### config.mk
export PLATFORM = ihp-sg13g2
export DESIGN_NAME = k2_fetch_unit
export DESIGN_NICKNAME = d
export VERILOG_FILES = /design/src/rtl/k2_pkg.sv /design/src/rtl/k2_sat_counter.sv /design/src/rtl/k2_fetch_unit.sv
export SDC_FILE = /design/constraint.sdc
export NUM_CORES = 1
export LEC_CHECK = 0
export BUFFER_PORTS_ARGS = -buffer_cell sg13g2_buf_2
export CAP_MARGIN = 25
export CORE_AREA = 17 17 80 83
export DETAILED_ROUTE_END_ITERATION = 10
export DIE_AREA = 0 0 97 100
export GPL_ROUTABILITY_DRIVEN = 0
export MAX_ROUTING_LAYER = Metal4
export PLACE_DENSITY = 0.71
export SLEW_MARGIN = 40
export SYNTH_ARGS = -nofsm -noshare
export SYNTH_HDL_FRONTEND = slang
export SYNTH_SLANG_ARGS = --single-unit
### constraint.sdc
create_clock -name clk -period 2.3 [get_ports clk]
set_input_delay 0.575 -clock clk [delete_from_list [all_inputs] [get_ports clk]]
set_output_delay 0.575 -clock clk [all_outputs]
set_load 0.02 [all_outputs]
### src/rtl/k2_pkg.sv
// k2_pkg: shared widths, types and fetch FSM states for the K2 fetch stage.
// Contents: PC_W/INSTR_W widths, pc_t/instr_t word types, fetch_state_t enum.
package k2_pkg;
    localparam int PC_W    = 4;
    localparam int INSTR_W = 8;
    typedef logic [PC_W-1:0]    pc_t;
    typedef logic [INSTR_W-1:0] instr_t;
    typedef enum logic [1:0] {ISSUE, CAPTURE, VALID, HALT} fetch_state_t;
endpackage

### src/rtl/k2_sat_counter.sv
// k2_sat_counter: saturating up-counter with synchronous clear.
// Ports: clk, clr (sync clear, wins over inc), inc (count enable), cnt (value, sticks at all-ones).
module k2_sat_counter #(
    parameter int WIDTH = 8
) (
    input  logic             clk,
    input  logic             clr,
    input  logic             inc,
    output logic [WIDTH-1:0] cnt
);
    always_ff @(posedge clk) begin
        if (clr) cnt <= '0;
        else if (inc && cnt != '1) cnt <= cnt + 1'b1;
    end
endmodule

### src/rtl/k2_fetch_unit.sv
// k2_fetch_unit: K2 instruction-fetch stage (PC, imem address, instruction register, valid/ready).
// Ports: clk; reset (sync, active-low); imem_addr/imem_data (1-cycle-latency memory);
//        instr/instr_pc/instr_valid/instr_ready (decoder handshake);
//        redir_valid/redir_target (branch redirect); halt_req/halted.
// Build option K2_FETCH_PERF_EN adds fetch_cnt (handshakes) and stall_cnt (stalled VALID cycles).
module k2_fetch_unit
    import k2_pkg::*;
#(
    parameter pc_t RESET_PC = '0
) (
    input  logic   clk,
    input  logic   reset,
    output pc_t    imem_addr,
    input  instr_t imem_data,
    output instr_t instr,
    output pc_t    instr_pc,
    output logic   instr_valid,
    input  logic   instr_ready,
    input  logic   redir_valid,
    input  pc_t    redir_target,
    input  logic   halt_req,
    output logic   halted
`ifdef K2_FETCH_PERF_EN
    ,
    output logic [7:0] fetch_cnt,
    output logic [7:0] stall_cnt
`endif
);
    fetch_state_t state, state_n;
    pc_t pc;

    always_ff @(posedge clk) begin
        if (!reset) state <= ISSUE;
        else state <= state_n;
    end

    // In VALID instr_valid is always 1, so instr_ready alone marks a handshake.
    // Halt beats redirect at a handshake; redirect beats plain acceptance.
    always_comb begin
        state_n = state;
        case (state)
            ISSUE:   state_n = redir_valid ? ISSUE : CAPTURE;
            CAPTURE: state_n = redir_valid ? ISSUE : VALID;
            VALID:   state_n = (instr_ready && halt_req) ? HALT :
                               (instr_ready || redir_valid) ? ISSUE : VALID;
            HALT:    state_n = HALT;
            default: state_n = ISSUE;
        endcase
    end

    // A redirect in CAPTURE drops the in-flight word; PC still takes the target
    // even when the same cycle's handshake sends us to HALT.
    always_ff @(posedge clk) begin
        if (!reset) begin
            pc          <= RESET_PC;
            instr       <= '0;
            instr_pc    <= '0;
            instr_valid <= 1'b0;
        end else begin
            if (state != HALT && redir_valid) pc <= redir_target;
            else if (state == CAPTURE) pc <= pc + 1'b1;
            if (state == CAPTURE && !redir_valid) begin
                instr    <= imem_data;
                instr_pc <= pc;
            end
            instr_valid <= state_n == VALID;
        end
    end

    always_comb begin
        imem_addr = pc;
        halted    = state == HALT;
    end

`ifdef K2_FETCH_PERF_EN
    k2_sat_counter #(.WIDTH(8)) u_fetch_cnt (
        .clk (clk),
        .clr (!reset),
        .inc (state == VALID && instr_ready),
        .cnt (fetch_cnt)
    );
    k2_sat_counter #(.WIDTH(8)) u_stall_cnt (
        .clk (clk),
        .clr (!reset),
        .inc (state == VALID && !instr_ready),
        .cnt (stall_cnt)
    );
`endif
endmodule
==> metrics.txt, run 1 <==
multiplexer share of the synthesized area=0.01057; area fraction in compound gates after synthesis=0.1585; xor/xnor cell area share of the yosys netlist=0; RSZ-0062 raised after global routing=no; gr ovfl total=0; Port Buffers=34; Slew Viols, Final=0; Worst setup EP type=output port; Power Density=294.7 mW/mm^2; Cell Area, Synth=0.001716 sq mm; CTS Buffer Depth=2; fill count=240; clock power share=0.177; slew at the pin closest to its max-slew limit=161.5 ps; Reg power frac=0.727; ANT nets after route=0; power share of the combinational group=0.097; TritonCTS clock tree=built; # DRC=0; via/cell ratio=5.261; setup bufs post-CTS=0; setup TNS=0 ps; nets=183; pin count of the biggest net entering global routing=9; Max VDD drop=2.351 mV; max cap viols=0; Top Ports=35; CTS sink cnt=19; Reg2Reg Depth=6; CP required=1730 ps; Pint=0.5298 mW; Critical Path AT=790 ps; average size of a mapped cell=16.50 sq um; CTS resizes=0; net switching power=0.1139 mW; synthesis-stage register bit count=19; register area share after synthesis=0.5423; final instance area=0.002185 sq mm; WL final=3.501 mm; Clock Skews=8.109 ps; Yosys top cell by area=dfrbpq_1; Fmax=730.8 MHz; clock transition at the registers of the reported paths=60 ps; core area=0.003774 sq mm; Pleak=103.2 nW; hold buffers post-CTS=0; worst hold path stage count=2; H-tree depth=2; Min Clock Period, post-route=1368 ps; Yosys top cell area share=0.5423; switching part of the total=0.1770; crit path launch type=flop; Chip Height=100 microns; GRT Total Usage=0.07954; die area=0.009700 sq mm; number of global-route vias before repair=880; number of antenna violations at the first check in global routing=0; Iter 0 DRT Violations=86; Hold Path Class=flop to flop; WL/cell=21.22 microns; Clock Latency Late Sink=190 ps; Root Buffer=buf_2; Syn. warnings=1; Simple-Gate Fraction of Synth Area=0.2146; part of the cycle the worst path needs=0.5949; DP HPWL=2.850 mm; share of layout cells above drive strength 1=0.2485; DRT Pass-1 Iters=4; DR vias=868; Antenna Cells=0; pins over their fanout limit=0; P&R area growth vs syn=27.27%; Initial Util=0.4548; Post-Syn Instances=104; final hold violations=0; post-placement cell area=0.002134 sq mm; Worst Path Max Fanout=6; Final setup viols=0; main combinational cell family by area after synthesis=simple AND/OR/NAND/NOR gates; Max-slew headroom=0.9356; Chip Width=97 microns; row cnt=16; first-pass GRT wire length=5.666 mm; CTS Buf Count=5; Yosys cell types=23; Total Power=0.6439 mW; synth top area cells=dfrbpq_1 54%, a21oi_1 9.0%, nand3_1 7.4%, nand2_1 5.5%, o21ai_1 3.2%; status=complete, no violations; critical path class=flop to output port; Taps Inserted=0
-- power groups by stage --
stage	registers, mW	clock network [mW]	logic [mW]
final	0.468	0.114	0.0622
after CTS	0.468	0.118	0.0620
after detailed placement	0.475	0	0.0618
after global placement	0.475	0	0.0602
after global routing	0.468	0.136	0.0698
after floorplan	0.480	0	0.0340
-- metrics by stage --
stage               hold WS, ps  std cells    util  setup WS (ps)
global route              328.1        165  0.5788          834.3
detailed placement        289.6        159  0.5654          857.7
CTS                       306.6        165  0.5788          912.3
global placement          287.0        159  0.5654          906.2
floorplan                 331.6        122       -           1133
finish                    304.8        165  0.5788          931.7
-- cell usage after synthesis --
| master | number |
|---|---|
| and2_1 | 3 |
| a21oi_1 | 17 |
| nand3_1 | 14 |
| o21ai_1 | 6 |
| or2_1 | 2 |
| a21o_1 | 1 |
| mux2_1 | 1 |
| nand2_2 | 1 |
| a22oi_1 | 2 |
| buf_2 | 2 |
| nand2b_1 | 2 |
| and4_1 | 1 |
| buf_1 | 1 |
| nor2_1 | 4 |
| dfrbpq_1 | 19 |
| buf_8 | 2 |
| inv_1 | 6 |
| a221oi_1 | 2 |
| nor2_2 | 1 |
| tiehi | 1 |
| buf_4 | 1 |
| nand2_1 | 13 |
| nor3_1 | 2 |
-- cell usage in the layout, fill, tap and decap left out --
| cell type | Yosys | layout |
|---|---|---|
| tiehi | 1 | 19 |
| a221oi_1 | 2 | 2 |
| nand2_2 | 1 | 1 |
| and2_1 | 3 | 3 |
| dfrbpq_1 | 19 | 19 |
| nand2_1 | 13 | 13 |
| buf_1 | 1 | 9 |
| nor2_1 | 4 | 4 |
| or2_1 | 2 | 2 |
| nor2_2 | 1 | 1 |
| a22oi_1 | 2 | 2 |
| nand2b_1 | 2 | 2 |
| buf_2 | 2 | 39 |
| nand3_1 | 14 | 14 |
| inv_1 | 6 | 7 |
| nor3_1 | 2 | 2 |
| mux2_1 | 1 | 1 |
| a21o_1 | 1 | 1 |
| a21oi_1 | 17 | 17 |
| o21ai_1 | 6 | 6 |
| and4_1 | 1 | 1 |
-- logic make-up (layout without fill, tap and decap cells) --
kind of cell / after synthesis / count (layout)
AOI/OAI and AO/OA: 28 / 28
buffers and inverters: 12 / 55
muxes: 1 / 1
DFF: 19 / 19
and+or+nand+nor: 43 / 43
other: 1 / 19
-- worst paths after layout --
kind	to	start	slack, ps
min	instr[7]$_SDFFE_PN0P_	instr[7]$_SDFFE_PN0P_	300
max	halted	state[1]$_SDFF_PN0_	930
min reg2reg	instr[7]$_SDFFE_PN0P_	instr[7]$_SDFFE_PN0P_	300
max reg2reg	instr[4]$_SDFFE_PN0P_	state[1]$_SDFF_PN0_	1260
-- flip-flops by register name (all words and copies together) (netlist names) --
signal	flops
instr_valid	1
state	2
instr	8
instr_pc	4
imem_addr	4
-- critical path: stages, from the launching register on --
cell	delay [ps]
dfrbpq_1	260
nand2_1	190
inv_1	60
buf_2	100
-- per-layer routing --
layer	up-vias	wire [microns]	part of all wire	GRT usage
Metal1	476	-	-	-
Metal2	367	1977	0.56	0.1593
Metal3	25	1423	0.41	0.07786
Metal4	0	99	0.028	0.002131
Metal5	-	0	0	-
-- final cells by class --
class | instances | area (sq um) | area share
sequential | 19 | 930.8 | 0.4261
multi-input combinational | 72 | 658.6 | 0.3015
timing repair buffer | 43 | 373.8 | 0.1711
tie | 19 | 137.9 | 0.06312
clock buffer | 5 | 45.36 | 0.02076
inverter | 6 | 32.66 | 0.01495
clock inverter | 1 | 5.443 | 0.002492
No activity file was read; power rests on OpenSTA's default activity.
==> run 2: changes to the inputs <==
--- a/config.mk
+++ b/config.mk
@@ -12,7 +12,7 @@
 export DIE_AREA = 0 0 97 100
 export GPL_ROUTABILITY_DRIVEN = 0
 export MAX_ROUTING_LAYER = Metal4
-export PLACE_DENSITY = 0.71
+export PLACE_DENSITY = 0.74
 export SLEW_MARGIN = 40
 export SYNTH_ARGS = -nofsm -noshare
 export SYNTH_HDL_FRONTEND = slang
==> constraint.sdc (replaced) <==
create_clock -name clk -period 1.2 [get_ports clk]
set_input_delay 0.3 -clock clk [delete_from_list [all_inputs] [get_ports clk]]
set_output_delay 0.3 -clock clk [all_outputs]
set_load 0.02 [all_outputs]
==> run 2 against run 1 <==
  * Core utilization up 0.38 points
  * Count of clock-buffer cells in the layout unchanged
  * Power up 93%
  * Clock power up 96%
  * Non-clock buffer count up 2
  * Critical endpoint unchanged
  * Highest routed layer unchanged
  * Register-to-register slack worse by 970 ps
  * Largest cell class unchanged
  * Flip-flop and latch count unchanged
  * Clock skew up 5.1 ps
==> metrics.txt, run 2 (synthesized netlist as in run 1, its figures left out) <==
first-pass GRT wire length=5.788 mm; Biggest register=instr; Worst setup EP type=output port; Power Density=563.7 mW/mm^2; Hold Path Class=primary input to flop; Placed Cells incl. Taps=161; ANT nets after route=0; Min Clock Period, post-route=1075 ps; gr ovfl total=0; CTS sink cnt=19; share of layout cells above drive strength 1=0.2455; Taps Inserted=0; DRT Pass-1 Iters=4; WL final=3.495 mm; slew at the pin closest to its max-slew limit=150.9 ps; Slew Viols, Final=0; setup bufs post-CTS=0; max cap viols=0; worst hold path stage count=3; Final setup viols=0; Initial Util=0.4548; Clock Latency Late Sink=200 ps; via/cell ratio=5.108; Iter 0 DRT Violations=44; Reg2Reg Depth=5; number of global-route vias before repair=921; pin count of the biggest net entering global routing=9; WL/cell=20.93 microns; Port Buffers=34; Critical Path AT=780 ps; die area=0.009700 sq mm; final hold violations=0; CTS Buf Count=5; Fmax=930.1 MHz; pins over their fanout limit=0; Top Ports=35; number of antenna violations at the first check in global routing=0; Root Buffer=buf_2; Antenna Cells=0; row cnt=16; nets=185; status=complete, no violations; CP required=900 ps; crit path launch type=flop; core area=0.003774 sq mm; DR vias=853; Chip Width=97 microns; Post-Layout Cell Count=167; Metal4 track demand over resource=0; Worst Path Max Fanout=6; most common cell after layout, fill and taps aside=buf_2; critical path class=flop to output port; DP HPWL=2.880 mm; CTS resizes=0; CTS Buffer Depth=2; Pleak=105.0 nW; TritonCTS clock tree=built; setup TNS=0 ps; Chip Height=100 microns; part of the cycle the worst path needs=0.8960; Most Used Layer, Global Route=Metal2; H-tree depth=2; fill count=220; Metal2 usage=0.1513; max reg flops=8; hold buffers post-CTS=0; # DRC=0; Max VDD drop=3.804 mV; GR Util Metal3=0.08773; RSZ-0062 raised after global routing=no; P&R area growth vs syn=28.12%; GRT Total Usage=0.08063; Clock Skews=13.19 ps; clock transition at the registers of the reported paths=70 ps; Max-slew headroom=0.9398; most frequent cells in the layout=39 x buf_2, 19 x dfrbpq_1, 19 x tiehi, 17 x a21oi_1, 14 x nand3_1
## run 2: changes by cell type in the layout (fill, tap and decap cells not counted)
| cell | previous run | this run |
|---|---|---|
| buf_1 | 9 | 11 |
## run 2: path summary, 6_finish.rpt
check / startpoint / end / slack (ps)
setup reg to reg: state[0]$_SDFF_PN0_ / instr[5]$_SDFFE_PN0P_ / 290
hold / removal: reset / imem_addr[1]$_SDFFE_PN0P_ / 260
setup / recovery: state[1]$_SDFF_PN0_ / halted / 120
hold reg to reg: instr_pc[3]$_SDFFE_PN0P_ / instr_pc[3]$_SDFFE_PN0P_ / 300
## run 2: metal layers
metal | share of wire | wire length [microns]
Metal2 | 0.56 | 1960
Metal3 | 0.42 | 1476
Metal4 | 0.017 | 59
Metal5 | 0 | 0
## run 2: cell type report
type	instances	area, sq um	area share
Timing Repair Buffer	45	388.3	0.1766
Sequential cell	19	930.8	0.4233
Inverter	6	32.66	0.01485
Clock buffer	5	45.36	0.02063
Clock inverter	1	5.443	0.002475
Tie cell	19	137.9	0.06271
Multi-Input combinational cell	72	658.6	0.2995
## run 2: per-stage QoR
stage               cell area, sq um  hold WS [ps]  power (mW)  utilization  setup WS (ps)
finish                          2199         264.1       1.240       0.5827          124.8
global route                    2199         246.4       1.291       0.5827          20.46
CTS                             2199         257.5       1.249       0.5827          114.4
detailed placement              2148         294.9       1.031       0.5692          167.0
global placement                2148         288.1       1.027       0.5692          206.3
floorplan                       1847         331.6      0.9841            -          308.3
## run 2: power by group
part           internal (mW)  switching (mW)
registers              0.881          0.0157
logic                 0.0496          0.0701
clock network         0.0854           0.137
## run 2: worst max-delay path: stages (launching register included)
cell,delay (ps)
dfrbpq_1,250
nand2_1,170
inv_1,60
buf_2,100
==> run 3: changes to the inputs <==
--- a/config.mk
+++ b/config.mk
@@ -13,6 +13,7 @@
 export GPL_ROUTABILITY_DRIVEN = 0
 export MAX_ROUTING_LAYER = Metal4
 export PLACE_DENSITY = 0.74
+export SETUP_SLACK_MARGIN = 0.5
 export SLEW_MARGIN = 40
 export SYNTH_ARGS = -nofsm -noshare
 export SYNTH_HDL_FRONTEND = slang
==> run 3 against run 2 <==
  * Sequential share of layout area down 8.6 points
  * Register-to-register slack about the same
  * Fmax up 18%
  * Clock skew down 4.4 ps
  * Highest routed layer unchanged
==> metrics.txt, run 3 (synthesized netlist as in run 1, its figures left out) <==
clock transition at the registers of the reported paths=60 ps; critical path, cell by cell=buf_8 -> nand3_1 -> nor2_1 -> mux2_1 -> a221oi_1; pin count of the biggest net entering global routing=9; CTS Buf Count=5; setup TNS=0 ps; hold buffers post-CTS=0; pre-CTS setup slack=229.8 ps; # DRC=0; Max VDD drop=1.991 mV; Initial Util=0.4548; Root Buffer=buf_2; Worst Path Max Fanout=6; slew at the pin closest to its max-slew limit=180.0 ps; DP HPWL=2.835 mm; core area=0.003774 sq mm; Critical R2R Launch=state[0]$_SDFF_PN0_; crit path max-delay cell type=dfrbpq_2; part of the cycle the worst path needs=0.7618; share of layout cells above drive strength 1=0.4359; Critical Path AT=980 ps; GRT Total Usage=0.09441; Util after Layout=0.7548; WL final=4.463 mm; r2r setup slk=290 ps; Fmax=1094 MHz; Min Clock Period, post-route=914.2 ps; r2r endpoint=imem_addr[2]$_SDFFE_PN0P_; Reg2Reg Depth=5; hold_sp=redir_target[1]; final worst slack=285.8 ps; CTS Buffer Depth=2; Top Ports=35; area of the multi-input gates=718.5 sq um; CTS sink cnt=19; Final setup viols=0; Chip Width=97 microns; RSZ-0062 raised after global routing=yes; DR vias=989; Taps Inserted=0; Worst setup EP type=flop; CP required=1270 ps; Reg area=961.6 sq um; die area=0.009700 sq mm; P&R area growth vs syn=65.96%; fill count=161; pins over their fanout limit=0; Biggest register=instr; first-pass GRT wire length=6.955 mm; Antenna Cells=0; max reg flops=8; Port Buffers=34; worst hold path stage count=3; Slew Viols, Final=0; via/cell ratio=5.072; ANT nets after route=0; Iter 0 DRT Violations=69; max cap viols=0; Hold Path Class=primary input to flop; row cnt=16; H-tree depth=2; Max-slew headroom=0.9282; Power Density=477.8 mW/mm^2; Clock Skews=8.761 ps; TritonCTS clock tree=built; crit path launch type=flop; max incr delay on CP=220 ps; nets=211; Pleak=84.89 nW; status=complete, no violations; number of antenna violations at the first check in global routing=0; gr ovfl total=0; Chip Height=100 microns; critical path class=flop to flop; WL/cell=22.89 microns; WHS Endpoint=imem_addr[1]$_SDFFE_PN0P_; most frequent cells in the layout=27 x buf_2, 27 x buf_1, 22 x buf_8, 19 x tiehi, 17 x dfrbpq_2; Clock Latency Late Sink=200 ps; DRT Pass-1 Iters=4; number of global-route vias before repair=1,028; final hold violations=0
-- run 3: worst max-delay path by stage --
stage / slack [ps] / startpoint / depth (start not counted) / to
after global placement: 250 / redir_valid / 5 / instr[7]$_SDFFE_PN0P_
after CTS: 330 / state[1]$_SDFF_PN0_ / 3 / halted
after floorplan: 330 / redir_valid / 6 / instr[1]$_SDFFE_PN0P_
after detailed placement: 230 / redir_valid / 5 / instr[5]$_SDFFE_PN0P_
after global routing: 260 / state[1]$_SDFF_PN0_ / 6 / instr[1]$_SDFFE_PN0P_
final: 290 / state[0]$_SDFF_PN0_ / 5 / imem_addr[2]$_SDFFE_PN0P_
-- run 3: stage by stage --
| step | hold WS [ps] | area [sq um] | power (mW) | instances |
|---|---|---|---|---|
| 6_report | 276.3 | 2849 | 1.361 | 195 |
| 5_1_grt | 257.9 | 2849 | 1.414 | 195 |
| 4_1_cts | 270.2 | 2754 | 1.341 | 190 |
| 3_5_place_dp | 285.6 | 2141 | 1.032 | 159 |
| 3_3_place_gp | 284.4 | 2141 | 1.028 | 159 |
| 2_1_floorplan | 331.1 | 1891 | 0.9934 | 122 |
-- run 3: what timing repair did --
action / in CTS / in global routing
setup buffers: 23 / 5
endpoints found under the setup margin: 36 / 37
resized for setup: 54 / 10
pin swaps: 20 / 8
endpoints found under the hold margin: 0 / 0
cloned: 0 / 0
-- run 3: cell type report --
class,count,area share
timing repair buffer,71,0.3261
tie,19,0.04841
multi-input combinational,72,0.2522
sequential,19,0.3376
inverter,6,0.01274
clock buffer,7,0.02102
clock inverter,1,0.001911
-- run 3: report_power, final --
group          total (mW)  switching (mW)  internal, mW
Clock               0.249           0.144         0.104
Combinational       0.208          0.0953         0.113
Sequential          0.904          0.0159         0.888
Total                1.36           0.256          1.11
-- run 3: critical path, delay by kind of cell (launching register included) --
| family | cells | cell delay (ps) |
|---|---|---|
| compound gates | 1 | 70 |
| flops | 1 | 220 |
| mux | 1 | 120 |
| simple gates | 2 | 290 |
| buf+inv | 1 | 90 |
-- run 3: layer usage --
| metal | global-route usage | routed length [microns] |
|---|---|---|
| Metal4 | 0 | 143 |
| Metal2 | 0.2019 | 2761 |
| Metal5 | - | 0 |
| Metal3 | 0.08507 | 1559 |
